==> src/rtl/adder_pkg.sv <==
// adder_pkg: shared defaults and result flag bundle for pipe_adder.
//   DEF_WIDTH / DEF_STAGES : default operand width and pipeline depth
//   flags_t                : {zero, carry, overflow, negative}
package adder_pkg;
    localparam int DEF_WIDTH = 32;
    localparam int DEF_STAGES = 2;
    typedef struct packed {
        logic zero;
        logic carry;
        logic overflow;
        logic negative;
    } flags_t;
endpackage

==> src/rtl/adder_slice.sv <==
// adder_slice: W-bit ripple slice of the pipelined adder.
//   a, b : slice operands   cin : carry in
//   s    : slice sum        cout: carry out
module adder_slice #(
    parameter int W = 16
) (
    input  logic [W-1:0] a,
    input  logic [W-1:0] b,
    input  logic         cin,
    output logic [W-1:0] s,
    output logic         cout
);
    assign {cout, s} = {1'b0, a} + {1'b0, b} + {{W{1'b0}}, cin};
endmodule

==> src/rtl/pipe_adder.sv <==
// pipe_adder: STAGES-deep carry-pipelined add/sub with valid/ready handshake.
//   clk, rst (async, active-high)
//   in_valid/in_ready, sub, sat, a, b : operation input
//   out_valid/out_ready, sum, zero, carry, overflow, negative : result output
//   Macro PIPE_ADDER_SAT_EN enables saturation of overflowing ops when sat=1.
module pipe_adder
    import adder_pkg::*;
#(
    parameter int WIDTH = DEF_WIDTH,
    parameter int STAGES = DEF_STAGES
) (
    input  logic             clk,
    input  logic             rst,
    input  logic             in_valid,
    output logic             in_ready,
    input  logic             sub,
    input  logic             sat,
    input  logic [WIDTH-1:0] a,
    input  logic [WIDTH-1:0] b,
    output logic             out_valid,
    input  logic             out_ready,
    output logic [WIDTH-1:0] sum,
    output logic             zero,
    output logic             carry,
    output logic             overflow,
    output logic             negative
);
    localparam int S = WIDTH / STAGES;
    localparam int L = STAGES - 1;
    logic adv;
    flags_t fl;
    logic [WIDTH-1:0] raw;
    // One enable for the whole pipe: bubbles are kept in place during a stall.
    assign adv = out_ready | ~out_valid;
    assign in_ready = adv;
    genvar k;
    generate
        for (k = 0; k < STAGES; k++) begin : g
            // IW: operand bits still unresolved on entry; RW: result bits known after this stage
            localparam int IW = WIDTH - k * S;
            localparam int RW = (k + 1) * S;
            logic [IW-1:0] ai, bi;
            logic ci, vi, co, c, v;
            logic [S-1:0] s;
            logic [RW-1:0] rn, r;
`ifdef PIPE_ADDER_SAT_EN
            logic ti, t;
`endif
            if (k == 0) begin : g_in
                assign ai = a;
                assign bi = b ^ {WIDTH{sub}};
                assign ci = sub;
                assign vi = in_valid;
                assign rn = s;
`ifdef PIPE_ADDER_SAT_EN
                assign ti = sat;
`endif
            end else begin : g_nx
                assign ai = g[k-1].d.oa;
                assign bi = g[k-1].d.ob;
                assign ci = g[k-1].c;
                assign vi = g[k-1].v;
                assign rn = {s, g[k-1].r};
`ifdef PIPE_ADDER_SAT_EN
                assign ti = g[k-1].t;
`endif
            end
            adder_slice #(.W(S)) u_slice (
                .a(ai[S-1:0]),
                .b(bi[S-1:0]),
                .cin(ci),
                .s(s),
                .cout(co)
            );
            always_ff @(posedge clk or posedge rst) begin
                if (rst) begin
                    v <= 1'b0;
                    c <= 1'b0;
                    r <= '0;
`ifdef PIPE_ADDER_SAT_EN
                    t <= 1'b0;
`endif
                end else if (adv) begin
                    v <= vi;
                    c <= co;
                    r <= rn;
`ifdef PIPE_ADDER_SAT_EN
                    t <= ti;
`endif
                end
            end
            if (k < L) begin : d
                logic [IW-S-1:0] oa, ob;
                always_ff @(posedge clk or posedge rst) begin
                    if (rst) begin
                        oa <= '0;
                        ob <= '0;
                    end else if (adv) begin
                        oa <= ai[IW-1:S];
                        ob <= bi[IW-1:S];
                    end
                end
            end else begin : e
                // Top slice: overflow is decided here from the operand and result sign bits.
                logic o;
`ifdef PIPE_ADDER_SAT_EN
                logic m;
`endif
                always_ff @(posedge clk or posedge rst) begin
                    if (rst) begin
                        o <= 1'b0;
`ifdef PIPE_ADDER_SAT_EN
                        m <= 1'b0;
`endif
                    end else if (adv) begin
                        o <= (~ai[S-1] & ~bi[S-1] & s[S-1]) | (ai[S-1] & bi[S-1] & ~s[S-1]);
`ifdef PIPE_ADDER_SAT_EN
                        m <= ai[S-1];
`endif
                    end
                end
            end
        end
    endgenerate
    assign raw = g[L].r;
    assign out_valid = g[L].v;
`ifdef PIPE_ADDER_SAT_EN
    // On overflow the sign of a gives the true direction: negative a -> min, else max.
    assign sum = (g[L].t & g[L].e.o) ? {g[L].e.m, {(WIDTH-1){~g[L].e.m}}} : raw;
`else
    logic sat_unused;
    assign sat_unused = sat;
    assign sum = raw;
`endif
    assign fl = '{zero: out_valid & ~|sum, carry: out_valid & g[L].c,
                  overflow: out_valid & g[L].e.o, negative: out_valid & sum[WIDTH-1]};
    assign {zero, carry, overflow, negative} = fl;
endmodule

==> config.mk <==
export PLATFORM = ihp-sg13g2
export DESIGN_NAME = pipe_adder
export DESIGN_NICKNAME = d
export VERILOG_FILES = /design/src/rtl/adder_pkg.sv /design/src/rtl/adder_slice.sv /design/src/rtl/pipe_adder.sv
export SDC_FILE = /design/constraint.sdc
export NUM_CORES = 1
export LEC_CHECK = 0
export BUFFER_PORTS_ARGS = -buffer_cell sg13g2_buf_1
export CORE_MARGIN = 22
export CORE_UTILIZATION = 55
export DETAILED_ROUTE_END_ITERATION = 8
export PLACE_DENSITY = 0.88
export SETUP_SLACK_MARGIN = 0.1
export SLEW_MARGIN = 15
export SYNTH_ARGS = -nofsm -noshare
export SYNTH_HDL_FRONTEND = slang
export SYNTH_SLANG_ARGS = --single-unit
==> constraint.sdc <==
create_clock -name clk -period 2.99 [get_ports clk]
set_clock_uncertainty 0.15 [all_clocks]
set_input_delay 0.7475 -clock clk [delete_from_list [all_inputs] [get_ports clk]]
set_output_delay 0.7475 -clock clk [all_outputs]
set_load 0.02 [all_outputs]
### Word level (Yosys, flattened, before mapping)

Index checks and enable logic that the tools add are counted.

| word-level totals | value |
|---|---|
| output and inout bits | 38 |
| flip-flop bits (word level) | 85 |

| cells by class | value |
|---|---|
| add/sub/neg operators | 4 |
| reductions and logical operators | 2 |
| bitwise logic cells | 15 |

Operators with widths:

| kind | count |
|---|---|
| $add A16 B16 Y17 | 2 |
| $add A17 B1 Y17 | 2 |
| $reduce_or A32 Y1 | 1 |
| $xor A32 B32 Y32 | 1 |
| $and A1 B1 Y1 | 8 |
| $not A1 Y1 | 4 |
| $or A1 B1 Y1 | 2 |
| $logic_not A1 Y1 | 1 |

### Logic depth before layout (Yosys ltp)

Gate-level depths: netlist of the first run.

| depth | value |
|---|---|
| depth in word-level cells | 5 |
| mapped depth | 14 |
| depth with buffers taken out | 11 |

### By module

Synthesis of the first run repeated with hierarchy kept, for this count alone.

| second synthesis, totals | value |
|---|---|
| cells, all modules | 484 |
| area total of the unflattened synthesis | 9128.0 um^2 |

By module, submodules not included:

| module | seq. area each (um^2) | times used | cells each | area each (um^2) |
|---|---|---|---|---|
| pipe_adder | 4164.0 | 1 | 258 | 6657.0 |
| adder_slice | 0.0 | 2 | 113 | 1235.5 |

### Worst setup path before layout of the first run

No wires, ideal clock.

| path | value |
|---|---|
| kind | input -> register |
| from | input b[4] |
| to | register g[0].c |
| cell stages on the path | 12 |
| path buffers | 1 |
| setup time | 0.122 ns |
| arrival time | 2.436 ns |
| slack | 0.282 ns |
| cell sequence | buf_8 xnor2_1 mux2_1 a22oi_1 a221oi_1 a221oi_1 nand4_1 a221oi_1 a22oi_1 nor4_1 nor4_1 mux2_1 |

| on the way | value |
|---|---|
| cells in the longest elaborated chain, start to end | 3 |

Ends and longest elaborated chain:

| item | line | text |
|---|---|---|
| start: declaration | pipe_adder.sv:19 | `input logic [WIDTH-1:0] b,` |
| $xor A32 B32 Y32 | pipe_adder.sv:51 | `assign bi = b ^ {WIDTH{sub}};` |
| $add A16 B16 Y17 | adder_slice.sv:13 | `assign {cout, s} = {1'b0, a} + {1'b0, b} + {{W{1'b0}}, cin};` |
| $add A17 B1 Y17 | adder_slice.sv:13 |  |
| end signal: assignment | pipe_adder.sv:85 | `c <= co;` |
| end: declaration | pipe_adder.sv:43 | `logic ci, vi, co, c, v;` |

Every way passes these cells.
A chain may end at the register's enable or synchronous reset.

### Final worst setup path of the first run

| path | value |
|---|---|
| from | input sub |
| to | register g[0].c |

| on the way | value |
|---|---|
| cells in the longest elaborated chain, start to end | 3 |

Ends and longest elaborated chain:

| item | line | text |
|---|---|---|
| start: declaration | pipe_adder.sv:16 | `input logic sub,` |
| $xor A32 B32 Y32 | pipe_adder.sv:51 |  |
| $add A16 B16 Y17 | adder_slice.sv:13 |  |
| $add A17 B1 Y17 * | adder_slice.sv:13 |  |

Mark *: on every way between the ends. The rest lies on a longest branch, timed or not.

==> summary.md, run 1 <==
| Metric | Value |
|---|---|
| First-pass GRT wire length | 32,420 µm |
| ANT nets after route | 0 |
| Core ar. | 18,880 µm² |
| Worst Path Required | 3.01 ns |
| Pre-Repair DR Iteration Count | 4 |
| Yosys cell types | 34 |
| Clock-pin slew on the worst setup and hold paths | 0.03 ns |
| Syn Nets | 775 |
| WP data arrival | 2.65 ns |
| Synthesized area | 10,630 µm² |
| WS Path Type | in2reg |
| Die width | 183.0 µm |
| Row cnt | 36 |
| Outcome | finished with violations |
| Length in cells of the worst reg-to-reg path | 12 |
| Worst Setup EP | g[0].c$_DFFE_PP0P_ |
| Slew Limit Fails | 0 |
| Synthesized flop and latch total | 85 |
| Final WL | 20,460 µm |
| Synthesized area per cell | 15.07 µm² |
| Diodes inserted | 0 |
| Max-Cap Viols | 0 |
| CTS Hold Bufs | 0 |
| Worst skew pair latency | 0.29 ns |
| Final nets | 913 |
| FILL cells | 968 |
| Routed WL per cell | 24.02 µm |
| Area grow syn2layout | 14.53% |
| Starting density of the core | 56.29% |
| DP HPWL | 16,380 µm |
| Commonest non-fill, non-tap cell in the layout | buf_1 |
| Setup TNS | 0 ns |
| # Taps | 0 |
| Slew HR | 83.89% |
| Worst path depth | 15 |
| R2R Path Start | g[0].d.oa[0]$_DFFE_PP0P_ |
| Most used cell, CP | buf_1 |
| CTS tree | done |
| Mean number of vias per cell | 5.972 |
| Startpoint types | input port |
| Final hold vios | 0 |
| Final period utilization | 88.03% |
| Fin Hold WS | 0.1330 ns |
| Die height | 183.0 µm |
| Post_cts resized | 0 |
| Remaining Overflow, GRT | 0 |
| Share of layout cells above drive strength 1 | 3.521% |
| Largest net degree at the start of global routing | 17 |
| Worst path slowest cell | a22oi_1 |
| Crit path capture type | flop |
| Pwr Density | 347.6 nW/µm² |
| Worst-path cell chain | buf_1 > buf_8 > buf_8 > buf_1 > buf_1 > nor2_1 > o21ai_1 > nand4_1 > or2_1 > a22oi_1 > nand3b_1 > a22oi_1 > nor4_1 > nor4_1 > mux2_1 |
| Slew @ Worst Pin | 0.4040 ns |
| Final worst path period need | 2.632 ns |
| DRC | 0 |
| Clk buf depth | 2 |
| Most frequent cells in the layout | buf_1, dfrbpq_1, nor2_1 |
| Number of CTS-inserted buffers | 17 |
| Setup crit start | sub |
| HP Class | reg2reg |
| Post-synthesis cell count | 705 |
| Slowest stage delay, CP | 0.19 ns |
| R2r setup slk | 0.40 ns |
| Failing checks | max-fanout violations |
| Vias in the first global route | 5,065 |
| H-Tree Depth | 4 |
| Area of the die | 33,490 µm² |
| WP buf/inv | 5 |
| Initial antenna violation count | 0 |
| Seq/Total Area, Yosys | 39.19% |
| Clock tree root driver cell | buf_8 |
| RR Endpoint | g[1].e.o$_DFFE_PP0P_ |
| Yosys warning count | 1 |
| Max-fanout violation count | 1 |
| Crit Path Max Fanout | 8 |
| Achievable Freq | 379.9 MHz |
| Total clock sinks | 85 |
| Vias post-DR | 5,088 |
| Unrepaired setup endpoints after global routing | no |
| GRT Util Overall | 8.291% |
| Gp weighted congestion | 0.5569 |
| Number of port buffers | 106 |
| Family with the most delay on the worst path | simple AND/OR/NAND/NOR gates |
| Number of I/O pins | 108 |
| Iter 0 DRT Violations | 248 |
| P_leak | 490.9 nW |
| Peak supply drop | 4.569 mV |
| # setup viols final | 0 |
==> worst reg2reg max path: cells and delay by family (launching register included) <==
family	cells	stage delay [ns]
flops	1	0.24
buf+inv	1	0.15
compound gates	8	1.26
mux	1	0.19
simple gates	2	0.47
==> report_power, final <==
group          switching, mW  internal (mW)  total, mW
clock network          0.357          0.810       1.17
logic                  0.540          0.415      0.955
registers              0.172           1.94       2.11
total                   1.07           3.16       4.23
==> timing repair <==
item / CTS / global route
hold endpoints to repair: 0 / 0
setup buffers: 0 / 3
setup endpoints to repair: 0 / 1
==> synth_stat cells (all sizes together) <==
| library cell | instances | area [µm²] |
|---|---|---|
| and4 | 3 | 43.55 |
| nor4 | 16 | 174.2 |
| nand4 | 11 | 119.8 |
| a21o | 3 | 38.10 |
| nor2 | 78 | 566.1 |
| a21oi | 70 | 640.5 |
| or3 | 7 | 90.72 |
| and2 | 17 | 154.2 |
| and3 | 2 | 25.40 |
| xor2 | 20 | 290.3 |
| xnor2 | 70 | 1016 |
| buf | 54 | 560.6 |
| nand3 | 14 | 127.0 |
| o21ai | 50 | 453.6 |
| nand2 | 52 | 377.4 |
| nand2b | 21 | 206.8 |
| mux2 | 38 | 689.5 |
| a22oi | 14 | 151.9 |
| a221oi | 12 | 174.2 |
| nor3 | 9 | 88.91 |
| or2 | 19 | 172.4 |
| inv | 19 | 105.2 |
| nor2b | 20 | 181.4 |
| nand3b | 1 | 12.70 |
| dfrbpq | 85 | 4164 |
==> state kept, by name, summed over array words and instances (netlist names) <==
signal and cells:
sum 32, g.d.ob 16, g.v 1, g.e.o 1, g.d.oa 16, g.r 16, out_valid 1, g.c 2
==> cells by family after synthesis <==
logic type	synth area share (%)
xor gates and xnor gates	12.30
muxes	6.489
buffers and inverters	6.267
AOI/OAI and AO/OA	13.73
and+or+nand+nor	22.03
DFF	39.19
==> cell type report <==
type,count,area [µm²],area share [%]
multi-input combinational,547,5795,47.62
sequential,85,4164,34.22
timing repair buffer,173,1295,10.65
clock buffer,17,749.3,6.158
inverter,19,105.2,0.8648
clock inverter,11,59.88,0.4920
==> worst min-delay path by stage <==
stage / from / endpoint / slack, ns / depth (start not counted)
5_1_grt: g[0].v$_DFFE_PP0P_ / out_valid$_DFFE_PP0P_ / 0.14 / 1
3_3_place_gp: g[0].r[1]$_DFFE_PP0P_ / g[0].r[1]$_DFFE_PP0P_ / 0.12 / 2
2_1_floorplan: g[0].r[1]$_DFFE_PP0P_ / g[0].r[1]$_DFFE_PP0P_ / 0.11 / 2
3_5_place_dp: g[0].r[1]$_DFFE_PP0P_ / g[0].r[1]$_DFFE_PP0P_ / 0.13 / 2
4_1_cts: g[0].v$_DFFE_PP0P_ / out_valid$_DFFE_PP0P_ / 0.14 / 1
6_report: g[0].v$_DFFE_PP0P_ / out_valid$_DFFE_PP0P_ / 0.13 / 1
==> through the flow <==
| stage | utilization [%] | area (µm²) | worst slack (ns) | power [mW] | instances |
|---|---|---|---|---|---|
| floorplan | - | 10630 | 0.2821 | 2.769 | 705 |
| finish | 64.47 | 12170 | 0.3580 | 4.230 | 852 |
| global route | 64.47 | 12170 | 0.1271 | 4.421 | 852 |
| global placement | 60.05 | 11340 | 0.09918 | 3.030 | 821 |
| CTS | 64.34 | 12150 | 0.2810 | 4.245 | 849 |
| detailed placement | 60.05 | 11340 | 0.06298 | 3.065 | 821 |
==> metal layers <==
layer | global-route usage, % | vias up | wire (µm)
Metal1 | - | 2756 | -
Metal2 | 22.51 | 2240 | 11720
Metal3 | 11.89 | 90 | 8335
Metal4 | 0 | 2 | 398
Metal5 | 0 | - | 6
No activity file was read; power rests on OpenSTA's default activity.
==> run 2: changes to the inputs <==
Settings changed: REMOVE_ABC_BUFFERS set to 1.
==> run 2 against run 1 <==
Effect of this change: the flow still finishes with violations (max-fanout violations); maximum frequency decreased by 1.4%; design area down 0.24%; clock power about the same; critical endpoint unchanged; first-iteration DRC count rose by 1.6%; largest cell class unchanged; setup slack lost 0.037 ns; flip-flop and latch count stayed put; via count grew 0.53%.
==> summary.md, run 2 (synthesized netlist as in run 1, its figures left out) <==
| Metric | Value |
|---|---|
| Routed WL per cell | 23.40 µm |
| Post_cts resized | 0 |
| Max reg flops | 32 |
| Net switching power figure | 1.065 mW |
| Peak supply drop | 3.344 mV |
| Metal4 usage | 0.09448% |
| Remaining Overflow, GRT | 0 |
| Hold Crit Start | g[0].v$_DFFE_PP0P_ |
| R2r setup slk | 0.49 ns |
| Largest net degree at the start of global routing | 17 |
| Max-Cap Viols | 0 |
| Worst path slowest cell | a221oi_1 |
| Core ar. | 18,880 µm² |
| Clk buf depth | 2 |
| Slew @ Worst Pin | 0.3694 ns |
| ANT nets after route | 0 |
| Final nets | 911 |
| Clock power frac | 27.6% |
| Crit Path Max Fanout | 8 |
| P_leak | 498.9 nW |
| Hold Path End | out_valid$_DFFE_PP0P_ |
| Share of layout cells above drive strength 1 | 3.529% |
| Failing checks | max-fanout violations |
| Sw Ratio | 25.21% |
| # setup viols final | 0 |
| Slowest stage delay, CP | 0.25 ns |
| Unrepaired setup endpoints after global routing | no |
| Final WL | 19,890 µm |
| CTS tree | done |
| Most frequent cells in the layout | buf_1, dfrbpq_1, nor2_1 |
| WP data arrival | 2.69 ns |
| Max-fanout violation count | 1 |
| Worst skew pair latency | 0.29 ns |
| Final worst path period need | 2.669 ns |
| Grt Metal2 use | 21.53% |
| Pre-Repair DR Iteration Count | 4 |
| DRC | 0 |
| First-pass GRT wire length | 31,790 µm |
| Commonest non-fill, non-tap cell in the layout | buf_1 |
| Length in cells of the worst reg-to-reg path | 12 |
| Vias in the first global route | 5,036 |
| Pwr Density | 348.1 nW/µm² |
| Hold depth | 1 |
| Iter 0 DRT Violations | 252 |
| Outcome | finished with violations |
| Clock-pin slew on the worst setup and hold paths | 0.03 ns |
| DP HPWL | 16,100 µm |
| Metal2 wire length | 11,010 µm |
| Family with the most delay on the worst path | simple AND/OR/NAND/NOR gates |
| Wire length on Metal3 | 8462 µm |
| Row cnt | 36 |
| WP buf/inv | 3 |
| Worst Path Required | 3.01 ns |
| Slew HR | 85.27% |
| Startpoint types | input port |
| Worst-path cell chain | buf_1 > buf_8 > buf_1 > or3_1 > and2_1 > nor2_1 > a221oi_1 > nand4_1 > a221oi_1 > a21oi_1 > nor4_1 > nor4_1 > mux2_1 |
| Final instance area | 12,140 µm² |
| Clock tree root driver cell | buf_8 |
| Fin Hold WS | 0.1311 ns |
| Achievable Freq | 374.7 MHz |
| Number of CTS-inserted buffers | 17 |
| Number of I/O pins | 108 |
| Total clock sinks | 85 |
| Area of the die | 33,490 µm² |
| GRT Util Overall | 8.132% |
| Metal3 Resource Use GR | 12.01% |
| RR Endpoint | g[1].e.o$_DFFE_PP0P_ |
| Final Worst Setup Slack | 0.3209 ns |
| Final period utilization | 89.27% |
| HP Class | reg2reg |
| Die height | 183.0 µm |
| Area grow syn2layout | 14.26% |
| DP Worst Slack | 0.03379 ns |
| CTS Hold Bufs | 0 |
| Die width | 183.0 µm |
| Gp weighted congestion | 0.5704 |
| Vias post-DR | 5,115 |
| WS Path Type | in2reg |
| # Taps | 0 |
| GRT busiest layer | Metal2 |
| Crit path capture type | flop |
| Area after DPL | 11,310 µm² |
| Slew Limit Fails | 0 |
| Initial antenna violation count | 0 |
| Metal4 Routed Length | 419 µm |
| Final hold vios | 0 |
| R2R Path Start | g[0].d.oa[0]$_DFFE_PP0P_ |
| P_int | 3.160 mW |
| Diodes inserted | 0 |
| Logic pwr share | 22.6% |
| Mean number of vias per cell | 6.018 |
| Number of port buffers | 106 |
| H-Tree Depth | 4 |
| Seq pwr share | 49.8% |
| Starting density of the core | 56.29% |
run 2: cell types whose count changed in the layout (fill, tap and decap cells not counted):
cell,change
buf_8,-1
buf_1,-2
buf_2,+1
run 2: worst max-delay path by stage:
stage                             startpoint                   end  slack (ns)  cells past startpoint
finish                                   sub    g[0].c$_DFFE_PP0P_        0.32                     13
global route                            a[4]    g[0].c$_DFFE_PP0P_        0.14                     13
CTS                 g[0].d.oa[0]$_DFFE_PP0P_  g[1].e.o$_DFFE_PP0P_        0.32                     11
detailed placement                       sub    g[0].c$_DFFE_PP0P_        0.03                     13
global placement                         sub    g[0].c$_DFFE_PP0P_        0.12                     13
floorplan                          out_ready              in_ready       -0.58                      2
run 2: timing repair:
action,4_1_cts,5_1_grt
setup buffers,0,3
setup endpoints to repair,0,1
endpoints found under the hold margin,0,0
run 2: worst reg2reg max path: stages (launching register included):
cell and delay, ns:
dfrbpq_1 0.24, a21oi_1 0.09, or3_1 0.17, a221oi_1 0.34, a221oi_1 0.19, a221oi_1 0.17, buf_2 0.14, a221oi_1 0.05
nor4_1 0.26, a21oi_1 0.21, a21oi_2 0.15, mux2_1 0.19, o21ai_1 0.04
run 2: power by group through the flow:
| stage | Clock (mW) | Combinational [mW] | Sequential (mW) |
|---|---|---|---|
| after CTS | 1.18 | 0.958 | 2.11 |
| after global placement | 0 | 0.926 | 2.10 |
| final | 1.17 | 0.955 | 2.10 |
| after global routing | 1.22 | 1.06 | 2.14 |
| after floorplan | 0 | 0.558 | 2.18 |
| after detailed placement | 0 | 0.948 | 2.12 |
run 2: final cells by class:
| type | instances | area, µm² |
|---|---|---|
| timing repair buffer | 171 | 1266 |
| sequential | 85 | 4164 |
| fill | 960 | 6737 |
| multi-input combinational | 547 | 5795 |
| clock buffer | 17 | 749.3 |
| inverter | 19 | 105.2 |
| clock inverter | 11 | 59.88 |
run 2: per-layer routing:
metal,vias up,share of wire (%)
Metal5,-,0
Metal4,0,2.1
Metal3,98,43
Metal2,2261,55
Metal1,2756,-
run 2: through the flow:
step           total power [mW]  TNS (ns)  utilization (%)  std cells
6_report                  4.226         0            64.31        850
3_3_place_gp              3.029         0            59.90        819
5_1_grt                   4.416         0            64.31        850
4_1_cts                   4.245         0            64.19        847
3_5_place_dp              3.063         0            59.90        819
2_1_floorplan             2.734    -20.00                -        651
==> run 3: changes to the inputs <==
Settings changed: ABC_AREA set to 1, PLACE_DENSITY 0.88 to 0.9.
==> run 3 against run 2 <==
Effect of this change: power decreased by 17%; die area decreased by 13%; largest power group unchanged; the run still ends with max-fanout violations unresolved; flip-flop and latch count unchanged; critical endpoint is now g[0].r[14]$_DFFE_PP0P_.
==> summary.md, run 3 <==
| Metric | Value |
|---|---|
| Outcome | finished with violations |
| Failing checks | max-fanout violations |
| Net switching power figure | 0.9012 mW |
| Hold depth | 2 |
| Most frequent cells in the layout | buf_1, nand2_1, dfrbpq_1 |
| Startpoint types | input port |
| Area of the die | 29,010 µm² |
| Unrepaired setup endpoints after global routing | no |
| Die width | 170.3 µm |
| Final period utilization | 83.17% |
| Mean number of vias per cell | 5.404 |
| Sw Ratio | 25.62% |
| H-Tree Depth | 4 |
| Peak supply drop | 5.082 mV |
| DP HPWL | 13,350 µm |
| Max reg flops | 32 |
| Synth area leader | dfrbpq_1 |
| GRT Util Overall | 7.793% |
| FILL cells | 799 |
| Slew HR | 87.75% |
| ANT nets after route | 0 |
| Final instance area | 10,100 µm² |
| Seq/Total Area, Yosys | 47.45% |
| Synthesized area per cell | 14.77 µm² |
| Area contributors post-synth | dfrbpq_1, nand2_1, nor2_1 |
| Crit path capture type | flop |
| Post_cts resized | 0 |
| Row cnt | 33 |
| Yosys cell types | 28 |
| R2R Path Start | g[0].d.ob[0]$_DFFE_PP0P_ |
| Max-fanout violation count | 1 |
| Logic pwr share | 22.5% |
| Setup crit start | sub |
| Clock power frac | 20.2% |
| Length in cells of the worst reg-to-reg path | 21 |
| Dominant cell by count in the synthesized netlist | nand2_1 |
| Final hold vios | 0 |
| # Taps | 0 |
| Top cell type's share of synthesized area | 47.45% |
| Slew @ Worst Pin | 0.3072 ns |
| Crit Path Max Fanout | 6 |
| Iter 0 DRT Violations | 199 |
| Area grow syn2layout | 15.11% |
| Seq pwr share | 57.3% |
| P_int | 2.615 mW |
| Max-Cap Viols | 0 |
| Synthesized area | 8776 µm² |
| Pwr Density | 348.1 nW/µm² |
| Initial antenna violation count | 0 |
| RR Endpoint | g[1].e.o$_DFFE_PP0P_ |
| Commonest non-fill, non-tap cell in the layout | buf_1 |
| WS Path Type | in2reg |
| Area after DPL | 9651 µm² |
| DRC | 0 |
| Slew Limit Fails | 0 |
| # setup viols final | 0 |
| WP data arrival | 2.56 ns |
| R2r setup slk | 0.88 ns |
| Clock tree root driver cell | buf_4 |
| Post-synthesis cell count | 594 |
| CTS tree | done |
| Synth cell count leaders | nand2_1, dfrbpq_1, inv_1, nor2_1, a21oi_1 |
| Clk buf depth | 2 |
| Gp weighted congestion | 0.5440 |
| HP Class | reg2reg |
| Yosys warning count | 1 |
| Starting density of the core | 55.73% |
| Worst Path Required | 3.06 ns |
| Core ar. | 15,750 µm² |
| Diodes inserted | 0 |
| Dominant synthesized flop cell | dfrbpq_1 |
| Number of port buffers | 106 |
| Remaining Overflow, GRT | 0 |
| Setup repair bufs after CTS | 0 |
| Vias in the first global route | 4,015 |
| Hold Path End | out_valid$_DFFE_PP0P_ |
| Total clock sinks | 85 |
| CTS Hold Bufs | 0 |
| Final nets | 811 |
| Achievable Freq | 402.1 MHz |
| Share of layout cells above drive strength 1 | 5.200% |
| Number of I/O pins | 108 |
| Clock-pin slew on the worst setup and hold paths | 0.04 ns |
| Pre-Repair DR Iteration Count | 4 |
| Number of CTS-inserted buffers | 17 |
| Final worst path period need | 2.487 ns |
| Hold Crit Start | g[0].v$_DFFE_PP0P_ |
| First-pass GRT wire length | 25,600 µm |
| Fin Hold WS | 0.1441 ns |
| Synthesized flop and latch total | 85 |
| Largest net degree at the start of global routing | 17 |
| Worst skew pair latency | 0.34 ns |
| Die height | 170.3 µm |
| Vias post-DR | 4,053 |
| P_leak | 410.1 nW |
| Final WL | 16,180 µm |
| Routed WL per cell | 21.58 µm |
==> run 3: changes by cell type in the layout (fill, tap and decap cells not counted), moves of 12 or more <==
cell | previous run | this run
a221oi_1 | 12 | 0
inv_1 | 29 | 80
buf_16 | 16 | 0
and2_1 | 17 | 2
or2_1 | 19 | 1
nand2_2 | 0 | 16
xnor2_1 | 70 | 29
buf_8 | 2 | 16
mux2_1 | 38 | 17
a21oi_1 | 69 | 47
buf_1 | 165 | 148
a22oi_1 | 14 | 0
nand2_1 | 52 | 101
==> run 3: cell families (layout without fill, tap and decap cells) <==
| family | count (synthesis) | in the layout | share of synthesized area (%) |
|---|---|---|---|
| DFF | 85 | 85 | 47.45 |
| xor gates and xnor gates | 54 | 54 | 8.931 |
| muxes | 17 | 17 | 3.515 |
| and+or+nand+nor | 259 | 259 | 24.25 |
| AOI/OAI and AO/OA | 89 | 89 | 9.200 |
| buffers and inverters | 90 | 246 | 6.657 |
==> run 3: how the worst max path moves through the flow <==
stage	end	cells past startpoint
after floorplan	in_ready	2
after CTS	g[0].r[14]$_DFFE_PP0P_	21
after global placement	g[0].r[14]$_DFFE_PP0P_	21
after detailed placement	g[0].r[14]$_DFFE_PP0P_	21
final	g[0].r[14]$_DFFE_PP0P_	21
after global routing	g[0].c$_DFFE_PP0P_	19
==> run 3: metrics by stage <==
stage / cells / power, mW / setup WS (ns) / setup TNS [ns] / utilization (%)
2_1_floorplan: 573 / 2.566 / -2.122 / -78.26 / -
3_3_place_gp: 722 / 2.779 / 0.2226 / 0 / 61.29
3_5_place_dp: 722 / 2.825 / 0.1555 / 0 / 61.29
4_1_cts: 750 / 3.539 / 0.5029 / 0 / 64.15
5_1_grt: 750 / 3.685 / 0.2620 / 0 / 64.15
6_report: 750 / 3.517 / 0.5032 / 0 / 64.15
==> run 3: final cells by class <==
cell class / instances / area, µm² / share of cell area [%]
Clock buffer: 17 / 391.9 / 3.879
Clock inverter: 11 / 59.88 / 0.5927
Inverter: 69 / 375.6 / 3.718
Multi-Input combinational cell: 419 / 4028 / 39.87
Sequential cell: 85 / 4164 / 41.22
Timing Repair Buffer: 149 / 1083 / 10.72
==> run 3: worst max-delay path: stages <==
cell,delay [ns]
buf_1,0.14
buf_1,0.21
xnor2_1,0.15
xor2_1,0.14
nor2_2,0.08
nor2b_1,0.06
a21oi_1,0.12
nand2_2,0.08
nand2_2,0.04
nand3_1,0.07
nand2_1,0.07
inv_1,0.04
o21ai_1,0.11
nand3_1,0.10
nand2_1,0.07
nand2_1,0.08
nand2_2,0.05
nand2_1,0.05
nand2b_1,0.04
nand3_1,0.07
nand2_1,0.04
==> run 3: routing by layer <==
layer	track usage, %	wire (µm)	vias up
Metal5	0	0	-
Metal3	11.79	6863	49
Metal1	-	-	2251
Metal4	0	210	0
Metal2	20.42	9108	1753
==> run 3: power by group through the flow <==
stage	Sequential, mW	Clock (mW)	Combinational [mW]
after floorplan	2.09	0	0.472
after global placement	2.02	0	0.762
after detailed placement	2.03	0	0.793
after CTS	2.02	0.721	0.798
after global routing	2.04	0.763	0.880
final	2.02	0.710	0.791
